===== config.mk =====
export PLATFORM = asap7
export DESIGN_NAME = rgmii_idelay_tap_loader
export DESIGN_NICKNAME = d
export VERILOG_FILES = /design/src/rtl/eth_idelay_pkg.sv /design/src/rtl/bsg_sync_sync.sv /design/src/rtl/rgmii_idelay_tap_loader.sv
export SDC_FILE = /design/constraint.sdc
export NUM_CORES = 1
export LEC_CHECK = 0
export ABC_CLOCK_PERIOD_IN_PS = 520
export BUFFER_PORTS_ARGS = -buffer_cell BUFx4_ASAP7_75t_R
export CAP_MARGIN = 5
export CORE_ASPECT_RATIO = 0.9
export CORE_MARGIN = 1.2
export CORE_UTILIZATION = 40
export CORNER = WC
export DETAILED_ROUTE_END_ITERATION = 6
export HOLD_SLACK_MARGIN = 15.0
export PLACE_DENSITY = 0.66
export SETUP_SLACK_MARGIN = 10.0
export SLEW_MARGIN = 40
export SYNTH_ARGS = -nofsm -noshare
export SYNTH_HDL_FRONTEND = slang
export SYNTH_HIERARCHICAL = 1
export SYNTH_MINIMUM_KEEP_SIZE = 0
export SYNTH_SLANG_ARGS = --single-unit
export TNS_END_PERCENT = 20

===== constraint.sdc =====
# times in ps, capacitances in fF
create_clock -name clk_i -period 520 [get_ports clk_i]
set_input_delay 52 -clock clk_i [delete_from_list [all_inputs] [get_ports clk_i]]
set_output_delay 52 -clock clk_i [all_outputs]
set_load 0.5 [all_outputs]

===== src/rtl/eth_idelay_pkg.sv =====
// +----------------------------------------------------------------------------+
// | eth_idelay_pkg: shared types for the RGMII IDELAYE2 tap loader.            |
// | Revision: 1.0                                                              |
// +----------------------------------------------------------------------------+
`default_nettype none

package eth_idelay_pkg;

    localparam int idelay_tap_width_gp = 5;

    typedef enum logic [2:0] {
        WAIT_RDY = 3'd0,
        LOAD     = 3'd1,
        SETTLE   = 3'd2,
        VERIFY   = 3'd3,
        IDLE     = 3'd4,
        ERROR    = 3'd5
    } idelay_state_e;

endpackage

`default_nettype wire


===== src/rtl/bsg_sync_sync.sv =====
// +----------------------------------------------------------------------------+
// | bsg_sync_sync: two-flop synchronizer into the oclk domain.                 |
// | Revision: 1.0                                                              |
// +----------------------------------------------------------------------------+
`default_nettype none

module bsg_sync_sync #(
    parameter int width_p = 1
) (
    input  logic               oclk_i,
    input  logic               oclk_reset_i,
    input  logic [width_p-1:0] iclk_data_i,
    output logic [width_p-1:0] oclk_data_o
);

    logic [width_p-1:0] r_meta;
    logic [width_p-1:0] r_sync;

    always_ff @(posedge oclk_i or posedge oclk_reset_i) begin
        if (oclk_reset_i) begin
            r_meta <= '0;
            r_sync <= '0;
        end else begin
            r_meta <= iclk_data_i;
            r_sync <= r_meta;
        end
    end

    assign oclk_data_o = r_sync;

endmodule

`default_nettype wire


===== src/rtl/rgmii_idelay_tap_loader.sv =====
// +----------------------------------------------------------------------------+
// | rgmii_idelay_tap_loader: loads and verifies IDELAYE2 taps on all RGMII RX  |
// | lanes once IDELAYCTRL RDY is stable, then accepts retune requests.         |
// | Revision: 1.0                                                              |
// +----------------------------------------------------------------------------+
`default_nettype none

module rgmii_idelay_tap_loader
    import eth_idelay_pkg::*;
#(
    parameter int                     lanes_p         = 5,
    parameter int                     tap_width_p     = idelay_tap_width_gp,
    parameter logic [tap_width_p-1:0] init_tap_p      = '0,
    parameter int                     rdy_stable_p    = 16,
    parameter int                     settle_cycles_p = 4,
    parameter int                     max_retries_p   = 3
) (
    input  logic                           clk_i,
    input  logic                           reset_r_i,
    input  logic                           idelay_rdy_i,
    input  logic [tap_width_p-1:0]         tap_i,
    input  logic                           tap_v_i,
    output logic                           tap_ready_o,
    output logic                           idelay_ld_o,
    output logic [tap_width_p-1:0]         idelay_cntvaluein_o,
    input  logic [lanes_p*tap_width_p-1:0] idelay_cntvalueout_i,
    output logic [tap_width_p-1:0]         tap_r_o,
    output logic                           ready_o,
    output logic                           error_o
);

    localparam int c_stable_w = $clog2(rdy_stable_p + 1);
    localparam int c_settle_w = $clog2(settle_cycles_p + 1);
    localparam int c_retry_w  = $clog2(max_retries_p + 1);

    localparam logic [c_stable_w-1:0] c_stable_max  = c_stable_w'(rdy_stable_p);
    localparam logic [c_stable_w-1:0] c_stable_last = c_stable_w'(rdy_stable_p - 1);
    localparam logic [c_settle_w-1:0] c_settle_max  = c_settle_w'(settle_cycles_p);
    localparam logic [c_settle_w-1:0] c_settle_last = c_settle_w'(settle_cycles_p - 1);
    localparam logic [c_retry_w-1:0]  c_retry_max   = c_retry_w'(max_retries_p);

    idelay_state_e          r_state;
    idelay_state_e          w_state_next;
    logic [tap_width_p-1:0] r_tap;
    logic [c_stable_w-1:0]  r_stable_cnt;
    logic [c_settle_w-1:0]  r_settle_cnt;
    logic [c_retry_w-1:0]   r_retry_cnt;
    logic                   w_rdy_s;
    logic                   w_accept;
    logic [lanes_p-1:0]     w_lane_ok;
    logic                   w_all_ok;

    bsg_sync_sync #(
        .width_p (1)
    ) u_rdy_sync (
        .oclk_i       (clk_i),
        .oclk_reset_i (reset_r_i),
        .iclk_data_i  (idelay_rdy_i),
        .oclk_data_o  (w_rdy_s)
    );

    for (genvar k = 0; k < lanes_p; k++) begin : g_lane
        assign w_lane_ok[k] = (idelay_cntvalueout_i[k*tap_width_p +: tap_width_p] == r_tap);
    end
    assign w_all_ok = &w_lane_ok;

    assign tap_ready_o         = ((r_state == IDLE) || (r_state == ERROR)) && w_rdy_s;
    assign w_accept            = tap_v_i && tap_ready_o;
    assign idelay_ld_o         = (r_state == LOAD);
    assign idelay_cntvaluein_o = r_tap;
    assign tap_r_o             = r_tap;
    assign ready_o             = (r_state == IDLE);
    assign error_o             = (r_state == ERROR);

    always_ff @(posedge clk_i or posedge reset_r_i) begin
        if (reset_r_i) begin
            r_state      <= WAIT_RDY;
            r_tap        <= init_tap_p;
            r_stable_cnt <= '0;
            r_settle_cnt <= '0;
            r_retry_cnt  <= '0;
        end else begin
            r_state <= w_state_next;
            if (w_accept) begin
                r_tap <= tap_i;
            end
            // Both counters saturate so oversized parameters can never wrap.
            if ((r_state == WAIT_RDY) && w_rdy_s) begin
                if (r_stable_cnt != c_stable_max) begin
                    r_stable_cnt <= r_stable_cnt + c_stable_w'(1);
                end
            end else begin
                r_stable_cnt <= '0;
            end
            if (r_state == SETTLE) begin
                if (r_settle_cnt != c_settle_max) begin
                    r_settle_cnt <= r_settle_cnt + c_settle_w'(1);
                end
            end else begin
                r_settle_cnt <= '0;
            end
            if (w_accept || !w_rdy_s || ((r_state == VERIFY) && w_all_ok)) begin
                r_retry_cnt <= '0;
            end else if ((r_state == VERIFY) && (r_retry_cnt < c_retry_max)) begin
                r_retry_cnt <= r_retry_cnt + c_retry_w'(1);
            end
        end
    end

    always_comb begin
        w_state_next = r_state;
        case (r_state)
            WAIT_RDY: if (w_rdy_s && (r_stable_cnt >= c_stable_last)) w_state_next = LOAD;
            LOAD:     w_state_next = SETTLE;
            SETTLE:   if (r_settle_cnt >= c_settle_last) w_state_next = VERIFY;
            VERIFY: begin
                if (w_all_ok) begin
                    w_state_next = IDLE;
                end else if (r_retry_cnt < c_retry_max) begin
                    w_state_next = LOAD;
                end else begin
                    w_state_next = ERROR;
                end
            end
            IDLE, ERROR: if (w_accept) w_state_next = LOAD;
            default:  w_state_next = WAIT_RDY;
        endcase
        // Losing RDY overrides everything; the tap is kept for the reload.
        if (!w_rdy_s) begin
            w_state_next = WAIT_RDY;
        end
    end

endmodule

`default_nettype wire


==> metrics, run 1 <==
depth of the worst register-to-register path=6; total congestion overflow after global routing=0; number of buffers on the longest clock path=2; destination of the critical timing path=tap_ready_o; first-pass GRT wire length=688 µm; area added between synthesis and finish=37.8%; synthesized-area fraction occupied by and/or/nand/nor cells=22.2%; Yosys top cell area share=39.3%; clock tree root buffer cell=BUFx2_ASAP7_75t_R; Die Outline Area=87.3 µm²; wirelength, routed=411 µm; port buffer count=47; share of the synthesized area in compound gates (AO/OA/AOI/OAI)=23.5%; count of warnings emitted by yosys=33; HP Class=in -> reg; post_cts resized=0; via count of the first global-routing pass=1,578; post-route setup TNS=0 ps; site row count=23; adder-cell share of the synthesized area=0%; Required @ worst endpoint=468 ps; final-report max-slew violation count=0; GRT Resource Usage Total=6.06%; critical path arrival=391 ps; length of routed wiring on M2=150 µm; Static Leak=0.312 µW; largest net degree at the start of global routing=19; commonest cells after routing, fill and taps aside=BUFx4_ASAP7_75t_R, INVx1_ASAP7_75t_R, DFFASRHQNx1_ASAP7_75t_R, TIEHIx1_ASAP7_75t_R, AND3x1_ASAP7_75t_R; IO Count=48; clock transition at the registers of the reported paths=58 ps; M3 wire len=199 µm; post-CTS setup buffer count=0; pwr/cell area=3160 nW/µm²; clock latency reported for the late side of the worst-skew pair=71 ps; main area contributors after synthesis=DFFASRHQNx1_ASAP7_75t_R, AND3x1_ASAP7_75t_R, OA21x2_ASAP7_75t_R; Worst slew margin=62.2%; hold violation count in the final report=0; first-iteration detailed-routing DRC count=11; routed vias=1,572; # fillers=237; M4 wire len=26 µm; Final period util=85.1%; Crit. End Element=primary output; parity-gate share of the synthesized area counting xor and xnor cells=4.16%; async set or reset register ratio after synthesis=100%; Mapped Cells=147; Maximum Capacitance Violations=0; upper clock frequency limit=2260 MHz; number of antenna cells inserted=0; Netlist Area Pre-Place=19.3 µm²; syn avg cell area=0.131 µm²; transition time at the pin with the least slew margin=121 ps; effective utilization at floorplan=42.9%; RSZ-0062 raised after global routing=no; via count normalized by instance count=5.95; utilization after layout=59.1%; routed wire length per instance=1.56 µm; flip-flop and latch count after synthesis=20; cts bufs inserted=3; First-pass DRT Iterations=4; gpl congestion=0.550; placed cell areas=25.6 µm²; count of endpoints failing setup in the final report=0; count of nets left with antenna violations after detail routing=0; number of DRC violations after detailed routing=0; overall die width=9.72 µm; worst supply voltage drop on vdd=1630 µV; total non-filler cell area in the finished layout=26.6 µm²; core area=44.9 µm²; library cells used by synthesis=32; vertical die dimension=8.99 µm; share of cells above drive strength 1=43.6%; origin of the worst setup path=r_state[2]$_DFFE_PP0P_; setup clock skew after layout=9.16 ps; path type of the worst setup path=reg -> out; top cell type by total area after synthesis=DFFASRHQNx1_ASAP7_75t_R; CP startpoint kind=flop; Post-synth top flop=DFFASRHQNx1_ASAP7_75t_R; CTS tree=built; H-tree depth=1; R2R Path Start=r_stable_cnt[0]$_DFFE_PP0P_; Hold Path Origin=tap_v_i; dominant combinational cell family by area after synthesis=compound AO/OA/AOI/OAI gates; Layout Nets=253; CTS Sinks=20; fraction of the yosys area taken by sequential cells=39.3%; Reg2Reg Setup Slack=78 ps; min Tclk post-route=442 ps; commonest non-fill, non-tap cell in the layout=BUFx4_ASAP7_75t_R; half-perimeter wire length after detailed placement=344 µm; worst flop-to-flop path endpoint=r_state[1]$_DFFE_PP0P_; result of the run=complete, no violations; crit path max fanout=10
## metal layers
| metal | share of wire, % | track usage [%] |
|---|---|---|
| M3 | 48 | 11.8 |
| M4 | 6.3 | 2.14 |
| M2 | 36 | 12.3 |
| M5 | 8.3 | 3.48 |
| M7 | 0 | 0 |
| M6 | 0 | 0 |
## power by group
part	internal, µW	switching (µW)	leakage, µW
Combinational	19.0	14.5	0.270
Clock	5.33	11.2	0.00389
Sequential	28.3	5.29	0.0385
## synth_stat cells (2+ instances only)
master	number
XOR2x2_ASAP7_75t_R	4
NOR2x1_ASAP7_75t_R	3
AO22x1_ASAP7_75t_R	4
INVx3_ASAP7_75t_R	3
TIEHIx1_ASAP7_75t_R	2
OA211x2_ASAP7_75t_R	2
BUFx5_ASAP7_75t_R	2
INVx1_ASAP7_75t_R	21
OAI21x1_ASAP7_75t_R	6
AND4x1_ASAP7_75t_R	2
OR3x1_ASAP7_75t_R	6
BUFx2_ASAP7_75t_R	6
OR4x1_ASAP7_75t_R	3
DFFASRHQNx1_ASAP7_75t_R	20
AND2x2_ASAP7_75t_R	6
AND3x1_ASAP7_75t_R	15
NAND2x1_ASAP7_75t_R	4
AOI211x1_ASAP7_75t_R	2
NAND3x1_ASAP7_75t_R	2
INVx2_ASAP7_75t_R	3
OA21x2_ASAP7_75t_R	11
AO21x1_ASAP7_75t_R	10
## kinds of logic after synthesis
logic type             Yosys count
other                            2
XOR/XNOR                         5
buffers and inverters           35
flip-flops                      20
AO/OA/AOI/OAI                   40
AND/OR/NAND/NOR                 45
## registers in the layout (all words and copies together), names as in the netlist
register,flops
idelay_cntvaluein_o,5
r_state,3
u_rdy_sync/r_meta,1
r_stable_cnt,5
r_settle_cnt,3
r_retry_cnt,2
u_rdy_sync/oclk_data_o,1
## worst min-delay path by stage
stage                     slack (ps)  cells after the start                                  to
after global placement            70                      2         u_rdy_sync/r_meta$_DFF_PP0_
after global routing              31                      3              r_state[0]$_DFFE_PP0P_
after CTS                         19                      2  idelay_cntvaluein_o[2]$_DFFE_PP0P_
after detailed placement          71                      1         u_rdy_sync/r_meta$_DFF_PP0_
after floorplan                   29                      1    u_rdy_sync/oclk_data_o$_DFF_PP0_
final                             33                      3              r_state[0]$_DFFE_PP0P_
## critical path, cell delays in order (launching register included)
cell                     delay (ps)
DFFASRHQNx1_ASAP7_75t_R         124
INVx1_ASAP7_75t_R                45
AND3x1_ASAP7_75t_R               49
BUFx2_ASAP7_75t_R                52
BUFx4_ASAP7_75t_R                49
## metrics by stage
step	instances	power, µW	hold slack [ps]	setup slack (ps)
2_1_floorplan	165	57.4	28.6	108
3_3_place_gp	251	66.5	69.9	97.9
3_5_place_dp	251	67.1	70.6	91.2
4_1_cts	262	84.0	18.9	77.6
5_1_grt	264	87.7	31.1	60.4
6_report	264	83.9	32.5	77.5
## area by class of cell
| type | instances | area, µm² | share of cell area (%) |
|---|---|---|---|
| tie | 20 | 0.875 | 3.29 |
| sequential | 20 | 7.58 | 28.5 |
| clock inverter | 1 | 0.0729 | 0.274 |
| timing repair buffer | 57 | 5.53 | 20.8 |
| clock buffer | 3 | 0.219 | 0.823 |
| tap | 46 | 1.34 | 5.05 |
| multi-input combinational | 90 | 9.62 | 36.2 |
| inverter | 27 | 1.33 | 4.99 |
## repair_timing
action                                 4_1_cts  5_1_grt
hold buffers                                 7        2
endpoints found under the hold margin       16        2
setup endpoints to repair                    0        0
Power figures use the tool's default switching activity.
==> run 2, diff against run 1 <==
Settings changed: CORE_UTILIZATION 40 to 52, PLACE_DENSITY 0.66 to 0.81.
==> run 2 against run 1 <==
Clock-buffer cell count unchanged; flip-flop and latch count stayed put; combinational power about the same; die area fell by 17%; worst setup slack better by 6.2 ps; global-route usage up 1.4 points; fmax is 1.4% higher; largest power group unchanged.
==> metrics, run 2 (same netlist as run 1, synthesis figures left out) <==
number of hold buffers added after CTS=4; min Tclk post-route=436 ps; area of combinational cells with multiple inputs=9.62 µm²; vertical die dimension=8.18 µm; M4 wire len=34 µm; combinational fraction of design power=41.2%; core area=34.4 µm²; number of antenna cells inserted=0; area added between synthesis and finish=34.6%; pwr/cell area=3150 nW/µm²; crit path max fanout=10; # fillers=193; clock transition at the registers of the reported paths=49 ps; total congestion overflow after global routing=0; transition time at the pin with the least slew margin=121 ps; count of endpoints failing setup in the final report=0; Crit. End Element=primary output; delay of the slowest cell on the worst path=123 ps; port buffer count=47; relative contribution of sequential cells to total power=40.9%; utilization after layout=75.4%; final-report max-slew violation count=0; worst supply voltage drop on vdd=1310 µV; register area=7.58 µm²; CTS tree=built; RSZ-0062 raised after global routing=no; effective utilization at floorplan=56.0%; setup clock skew after layout=6.06 ps; critical path arrival=384 ps; Maximum Capacitance Violations=0; hold violation count in the final report=0; commonest non-fill, non-tap cell in the layout=BUFx4_ASAP7_75t_R; first-iteration detailed-routing DRC count=34; HP Class=in -> reg; IO Count=48; part of the total power dissipated in the clock network=17.9%; number of buffers on the longest clock path=2; origin of the worst setup path=r_state[2]$_DFFE_PP0P_; Worst path slowest cell=DFFASRHQNx1_ASAP7_75t_R; Final period util=83.9%; DP Cell Count=245; R2R Path Start=r_stable_cnt[0]$_DFFE_PP0P_; result of the run=complete, no violations; top metal layer carrying routed signals=M5; number of DRC violations after detailed routing=0; First-pass DRT Iterations=2; clock latency reported for the late side of the worst-skew pair=67 ps; CTS Sinks=20; Static Leak=0.306 µW; cts bufs inserted=3; cell class contributing the biggest share of worst-path delay=buffers and inverters; CP startpoint kind=flop; post-CTS setup buffer count=0; Power Internal=51.7 µW; path type of the worst setup path=reg -> out; count of nets left with antenna violations after detail routing=0; share of cells above drive strength 1=42.0%; site row count=20; gpl congestion=0.552; first-pass GRT wire length=708 µm; routed vias=1,625; Required @ worst endpoint=468 ps; post_cts resized=0; Layout Nets=248; Die Outline Area=72.1 µm²; cell-by-cell trace of the critical path=INVx1, AND3x1, BUFx2, BUFx4; largest net degree at the start of global routing=19; via count of the first global-routing pass=1,625; wirelength, routed=418 µm; GRT Resource Usage Total=7.42%; post-route setup TNS=0 ps; clock tree root buffer cell=BUFx2_ASAP7_75t_R; switching power as a share of total power=36.5%; net switching component of the power=29.9 µW; via count normalized by instance count=6.45; sum of buffers and inverters on the critical path=3; fin cells=252; overall die width=8.82 µm; M3 wire len=215 µm; length of routed wiring on M2=137 µm; Worst slew margin=62.2%; half-perimeter wire length after detailed placement=349 µm; routed wire length per instance=1.66 µm; commonest cells after routing, fill and taps aside=BUFx4_ASAP7_75t_R, INVx1_ASAP7_75t_R, DFFASRHQNx1_ASAP7_75t_R, TIEHIx1_ASAP7_75t_R, AND3x1_ASAP7_75t_R; upper clock frequency limit=2290 MHz; H-tree depth=1; Hold Path Origin=tap_i[2]
==> run 2: cell count changes in the layout (fill, tap and decap cells not counted), sizes merged <==
cell,change
INV,-1
BUF,-5
==> run 2: power by group through the flow <==
stage	registers, µW	clock network [µW]	logic (µW)
after floorplan	33.6	0	23.8
after global placement	34.0	0	32.5
after detailed placement	34.2	0	32.9
after CTS	33.4	14.9	33.5
after global routing	34.0	15.6	35.5
final	33.5	14.6	33.7
==> run 2: per-stage QoR <==
step / setup slack [ps] / cell area [µm²] / total power [µW] / hold WS [ps]
after detailed placement: 92.3 / 25.4 / 67.2 / 70.7
after global placement: 97.1 / 25.4 / 66.5 / 69.8
final: 83.7 / 26.0 / 81.8 / 22.2
after global routing: 68.8 / 26.0 / 85.1 / 18.5
after floorplan: 108 / 20.1 / 57.4 / 28.6
after CTS: 86.2 / 26.0 / 81.8 / 21.4
==> run 2: cell type report <==
| class | count | area share, % |
|---|---|---|
| Clock buffer | 3 | 0.843 |
| Inverter | 27 | 5.11 |
| Multi-Input combinational cell | 90 | 37.1 |
| Sequential cell | 20 | 29.2 |
| Tap cell | 40 | 4.49 |
| Tie cell | 20 | 3.37 |
| Timing Repair Buffer | 52 | 19.9 |
==> run 2: worst paths after layout <==
kind | slack (ps) | to | cells past startpoint
setup / recovery | 84 | tap_ready_o | 4
hold reg to reg | 75 | u_rdy_sync/oclk_data_o$_DFF_PP0_ | 1
min in group asynchronous | 41 | r_settle_cnt[1]$_DFFE_PP0P_ | 3
setup reg to reg | 88 | r_state[2]$_DFFE_PP0P_ | 6
hold / removal | 22 | idelay_cntvaluein_o[2]$_DFFE_PP0P_ | 2
max in group asynchronous | 442 | r_state[0]$_DFFE_PP0P_ | 3
==> run 2: layer usage <==
metal	up-vias	GRT usage (%)
M2	861	15.2
M1	608	-
M6	0	0
M4	41	2.39
M5	0	3.49
M7	-	0
M3	115	15.2
==> run 3, diff against run 2 <==
Settings changed: ABC_AREA set to 1, ABC_CLOCK_PERIOD_IN_PS 520 to 410, CORE_UTILIZATION 52 to 53.
Clock period 520 ps to 410 ps, I/O delays scaled along.
==> run 3 against run 2 <==
First-iteration DRC count grew 59%; die area rose by 10%; register-to-register slack worse by 62 ps; hold slack got worse by 2.5 ps; clock skew up 0.36 ps; highest routed layer unchanged.
==> metrics, run 3 <==
result of the run=complete, no violations; CP startpoint kind=flop; R2R Path Start=idelay_cntvaluein_o[4]$_DFFE_PP0P_; path type of the worst setup path=reg -> out; number of instances on the worst hold path=3; library cells used by synthesis=27; dominant combinational cell family by area after synthesis=simple AND/OR/NAND/NOR gates; first-pass GRT wire length=691 µm; Reg2Reg Setup Slack=26 ps; synthesized-area fraction occupied by and/or/nand/nor cells=34.0%; pwr/cell area=3730 nW/µm²; share of cells above drive strength 1=40.1%; Static Leak=0.317 µW; list of most frequent post-synthesis cells=NOR2x1_ASAP7_75t_R, DFFASRHQNx1_ASAP7_75t_R, INVx1_ASAP7_75t_R, NAND2x1_ASAP7_75t_R, AND3x1_ASAP7_75t_R; length of routed wiring on M2=174 µm; number of buffers on the longest clock path=2; share of the synthesized area in compound gates (AO/OA/AOI/OAI)=9.80%; CTS tree=built; # fillers=236; M4 wire len=33 µm; Layout Nets=278; depth of the worst register-to-register path=7; clock latency reported for the late side of the worst-skew pair=68 ps; setup clock skew after layout=6.41 ps; commonest cells after routing, fill and taps aside=BUFx4_ASAP7_75t_R, NOR2x1_ASAP7_75t_R, NAND2x1_ASAP7_75t_R, DFFASRHQNx1_ASAP7_75t_R, TIEHIx1_ASAP7_75t_R; Worst slew margin=59.0%; number of antenna cells inserted=0; count of nets left with antenna violations after detail routing=0; worst flop-to-flop path endpoint=r_state[2]$_DFFE_PP0P_; core area=40.4 µm²; site row count=22; net switching component of the power=39.3 µW; flip-flop and latch count after synthesis=20; clock transition at the registers of the reported paths=48 ps; Yosys top cell area share=33.7%; endpoint of the worst hold path=r_state[2]$_DFFE_PP0P_; routed vias=1,543; parity-gate share of the synthesized area counting xor and xnor cells=8.83%; first-iteration detailed-routing DRC count=54; post-route setup TNS=0 ps; clock tree root buffer cell=BUFx2_ASAP7_75t_R; RSZ-0062 raised after global routing=yes; routed wire length per instance=1.37 µm; Hold Path Origin=tap_v_i; combinational fraction of design power=40.6%; hold violation count in the final report=0; via count of the first global-routing pass=1,470; total non-filler cell area in the finished layout=29.0 µm²; Power Internal=68.6 µW; transition time at the pin with the least slew margin=131 ps; Post-synth top flop=DFFASRHQNx1_ASAP7_75t_R; total congestion overflow after global routing=0; final-report max-slew violation count=0; critical path arrival=343 ps; min Tclk post-route=384 ps; IO Count=48; area added between synthesis and finish=29.1%; Required @ worst endpoint=369 ps; Mapped Cells=175; Die Outline Area=79.4 µm²; First-pass DRT Iterations=2; H-tree depth=1; syn avg cell area=0.128 µm²; CTS Sinks=20; top cell type by total area after synthesis=DFFASRHQNx1_ASAP7_75t_R; port buffer count=47; fraction of the yosys area taken by sequential cells=33.7%; overall die width=9.26 µm; adder-cell share of the synthesized area=0%; vertical die dimension=8.58 µm; register area=7.58 µm²; most instantiated library cell after synthesis=NOR2x1_ASAP7_75t_R; part of the total power dissipated in the clock network=17.2%; switching power as a share of total power=36.3%; count of warnings emitted by yosys=33; half-perimeter wire length after detailed placement=324 µm; relative contribution of sequential cells to total power=42.2%; via count normalized by instance count=5.40; placed cell areas=28.0 µm²; Netlist Area Pre-Place=22.5 µm²; Final period util=93.7%; count of endpoints failing setup in the final report=0; Maximum Capacitance Violations=0; largest net degree at the start of global routing=19; worst supply voltage drop on vdd=1620 µV; area of combinational cells with multiple inputs=11.8 µm²; Crit. End Element=primary output; wirelength, routed=393 µm; cts bufs inserted=3; gpl congestion=0.527; main area contributors after synthesis=DFFASRHQNx1_ASAP7_75t_R, NOR2x1_ASAP7_75t_R, NAND2x1_ASAP7_75t_R; HP Class=in -> reg; upper clock frequency limit=2600 MHz; GRT Resource Usage Total=6.54%; async set or reset register ratio after synthesis=100%; M3 wire len=168 µm; post_cts resized=0; crit path max fanout=4; effective utilization at floorplan=55.6%; commonest non-fill, non-tap cell in the layout=BUFx4_ASAP7_75t_R; number of DRC violations after detailed routing=0
-- run 3: cell types whose count changed after synthesis, sizes merged, moves of 5 or more --
cell   previous run  this run
NOR2              3        27
AO22              5         0
OA21             11         2
NAND2             4        20
NAND3             2         8
XNOR2             1        12
AND3             15        10
-- run 3: power groups by stage --
stage               Clock, µW  Sequential, µW  Combinational, µW
floorplan                   0            45.8               30.5
global placement            0            46.7               42.6
detailed placement          0            46.5               42.9
CTS                      18.7            45.6               44.1
global route             20.2            46.0               46.8
finish                   18.6            45.6               43.9
-- run 3: repair_timing --
action,4_1_cts,5_1_grt
hold buffers,9,0
endpoints found under the setup margin,0,3
endpoints found under the hold margin,26,0
setup buffers,0,1
-- run 3: layer usage --
metal	part of all wire (%)	global-route usage [%]	up-vias
M1	-	-	635
M2	44	16.4	802
M3	43	11.4	86
M4	8.4	1.98	20
M5	4.1	2.35	0
M6	0	0	0
M7	0	0	-
-- run 3: kinds of logic (layout without fill, tap and decap cells) --
logic type / count (synthesis) / count (layout)
buffers and inverters: 42 / 91
AND/OR/NAND/NOR: 79 / 79
XOR/XNOR: 12 / 12
flip-flops: 20 / 20
other: 2 / 20
AO/OA/AOI/OAI: 20 / 20
-- run 3: how the worst max path moves through the flow --
| stage | from | endpoint | slack (ps) | cells past startpoint |
|---|---|---|---|---|
| final | r_state[0]$_DFFE_PP0P_ | idelay_ld_o | 26 | 4 |
| after global routing | idelay_cntvaluein_o[0]$_DFFE_PP0P_ | r_retry_cnt[0]$_DFFE_PP0P_ | 5 | 7 |
| after CTS | idelay_cntvaluein_o[2]$_DFFE_PP0P_ | r_state[2]$_DFFE_PP0P_ | 20 | 7 |
| after detailed placement | idelay_cntvaluein_o[2]$_DFFE_PP0P_ | r_state[2]$_DFFE_PP0P_ | 26 | 7 |
| after global placement | idelay_cntvaluein_o[2]$_DFFE_PP0P_ | r_state[2]$_DFFE_PP0P_ | 30 | 7 |
| after floorplan | r_state[1]$_DFFE_PP0P_ | r_state[0]$_DFFE_PP0P_ | 64 | 7 |
-- run 3: layout make-up --
cell class / instances / area share, %
Tie cell: 20 / 3.02
Timing Repair Buffer: 58 / 19.5
Clock buffer: 3 / 0.754
Sequential cell: 20 / 26.1
Tap cell: 44 / 4.42
Multi-Input combinational cell: 111 / 40.8
Inverter: 30 / 5.38
-- run 3: worst max-delay path, cell delays in order, from the launching register on --
cell,delay [ps]
DFFASRHQNx1_ASAP7_75t_R,124
INVx1_ASAP7_75t_R,30
BUFx2_ASAP7_75t_R,40
AND3x1_ASAP7_75t_R,44
BUFx4_ASAP7_75t_R,38
-- run 3: through the flow --
stage	power, µW	hold slack (ps)	util (%)	setup slack, ps	std cells
3_3_place_gp	89.3	58.9	69.2	30.1	273
5_1_grt	113	16.1	71.8	5.30	286
2_1_floorplan	76.3	17.6	-	64.4	193
6_report	108	19.6	71.8	25.7	286
3_5_place_dp	89.4	59.6	69.3	25.9	273
4_1_cts	108	18.8	71.4	20.1	285
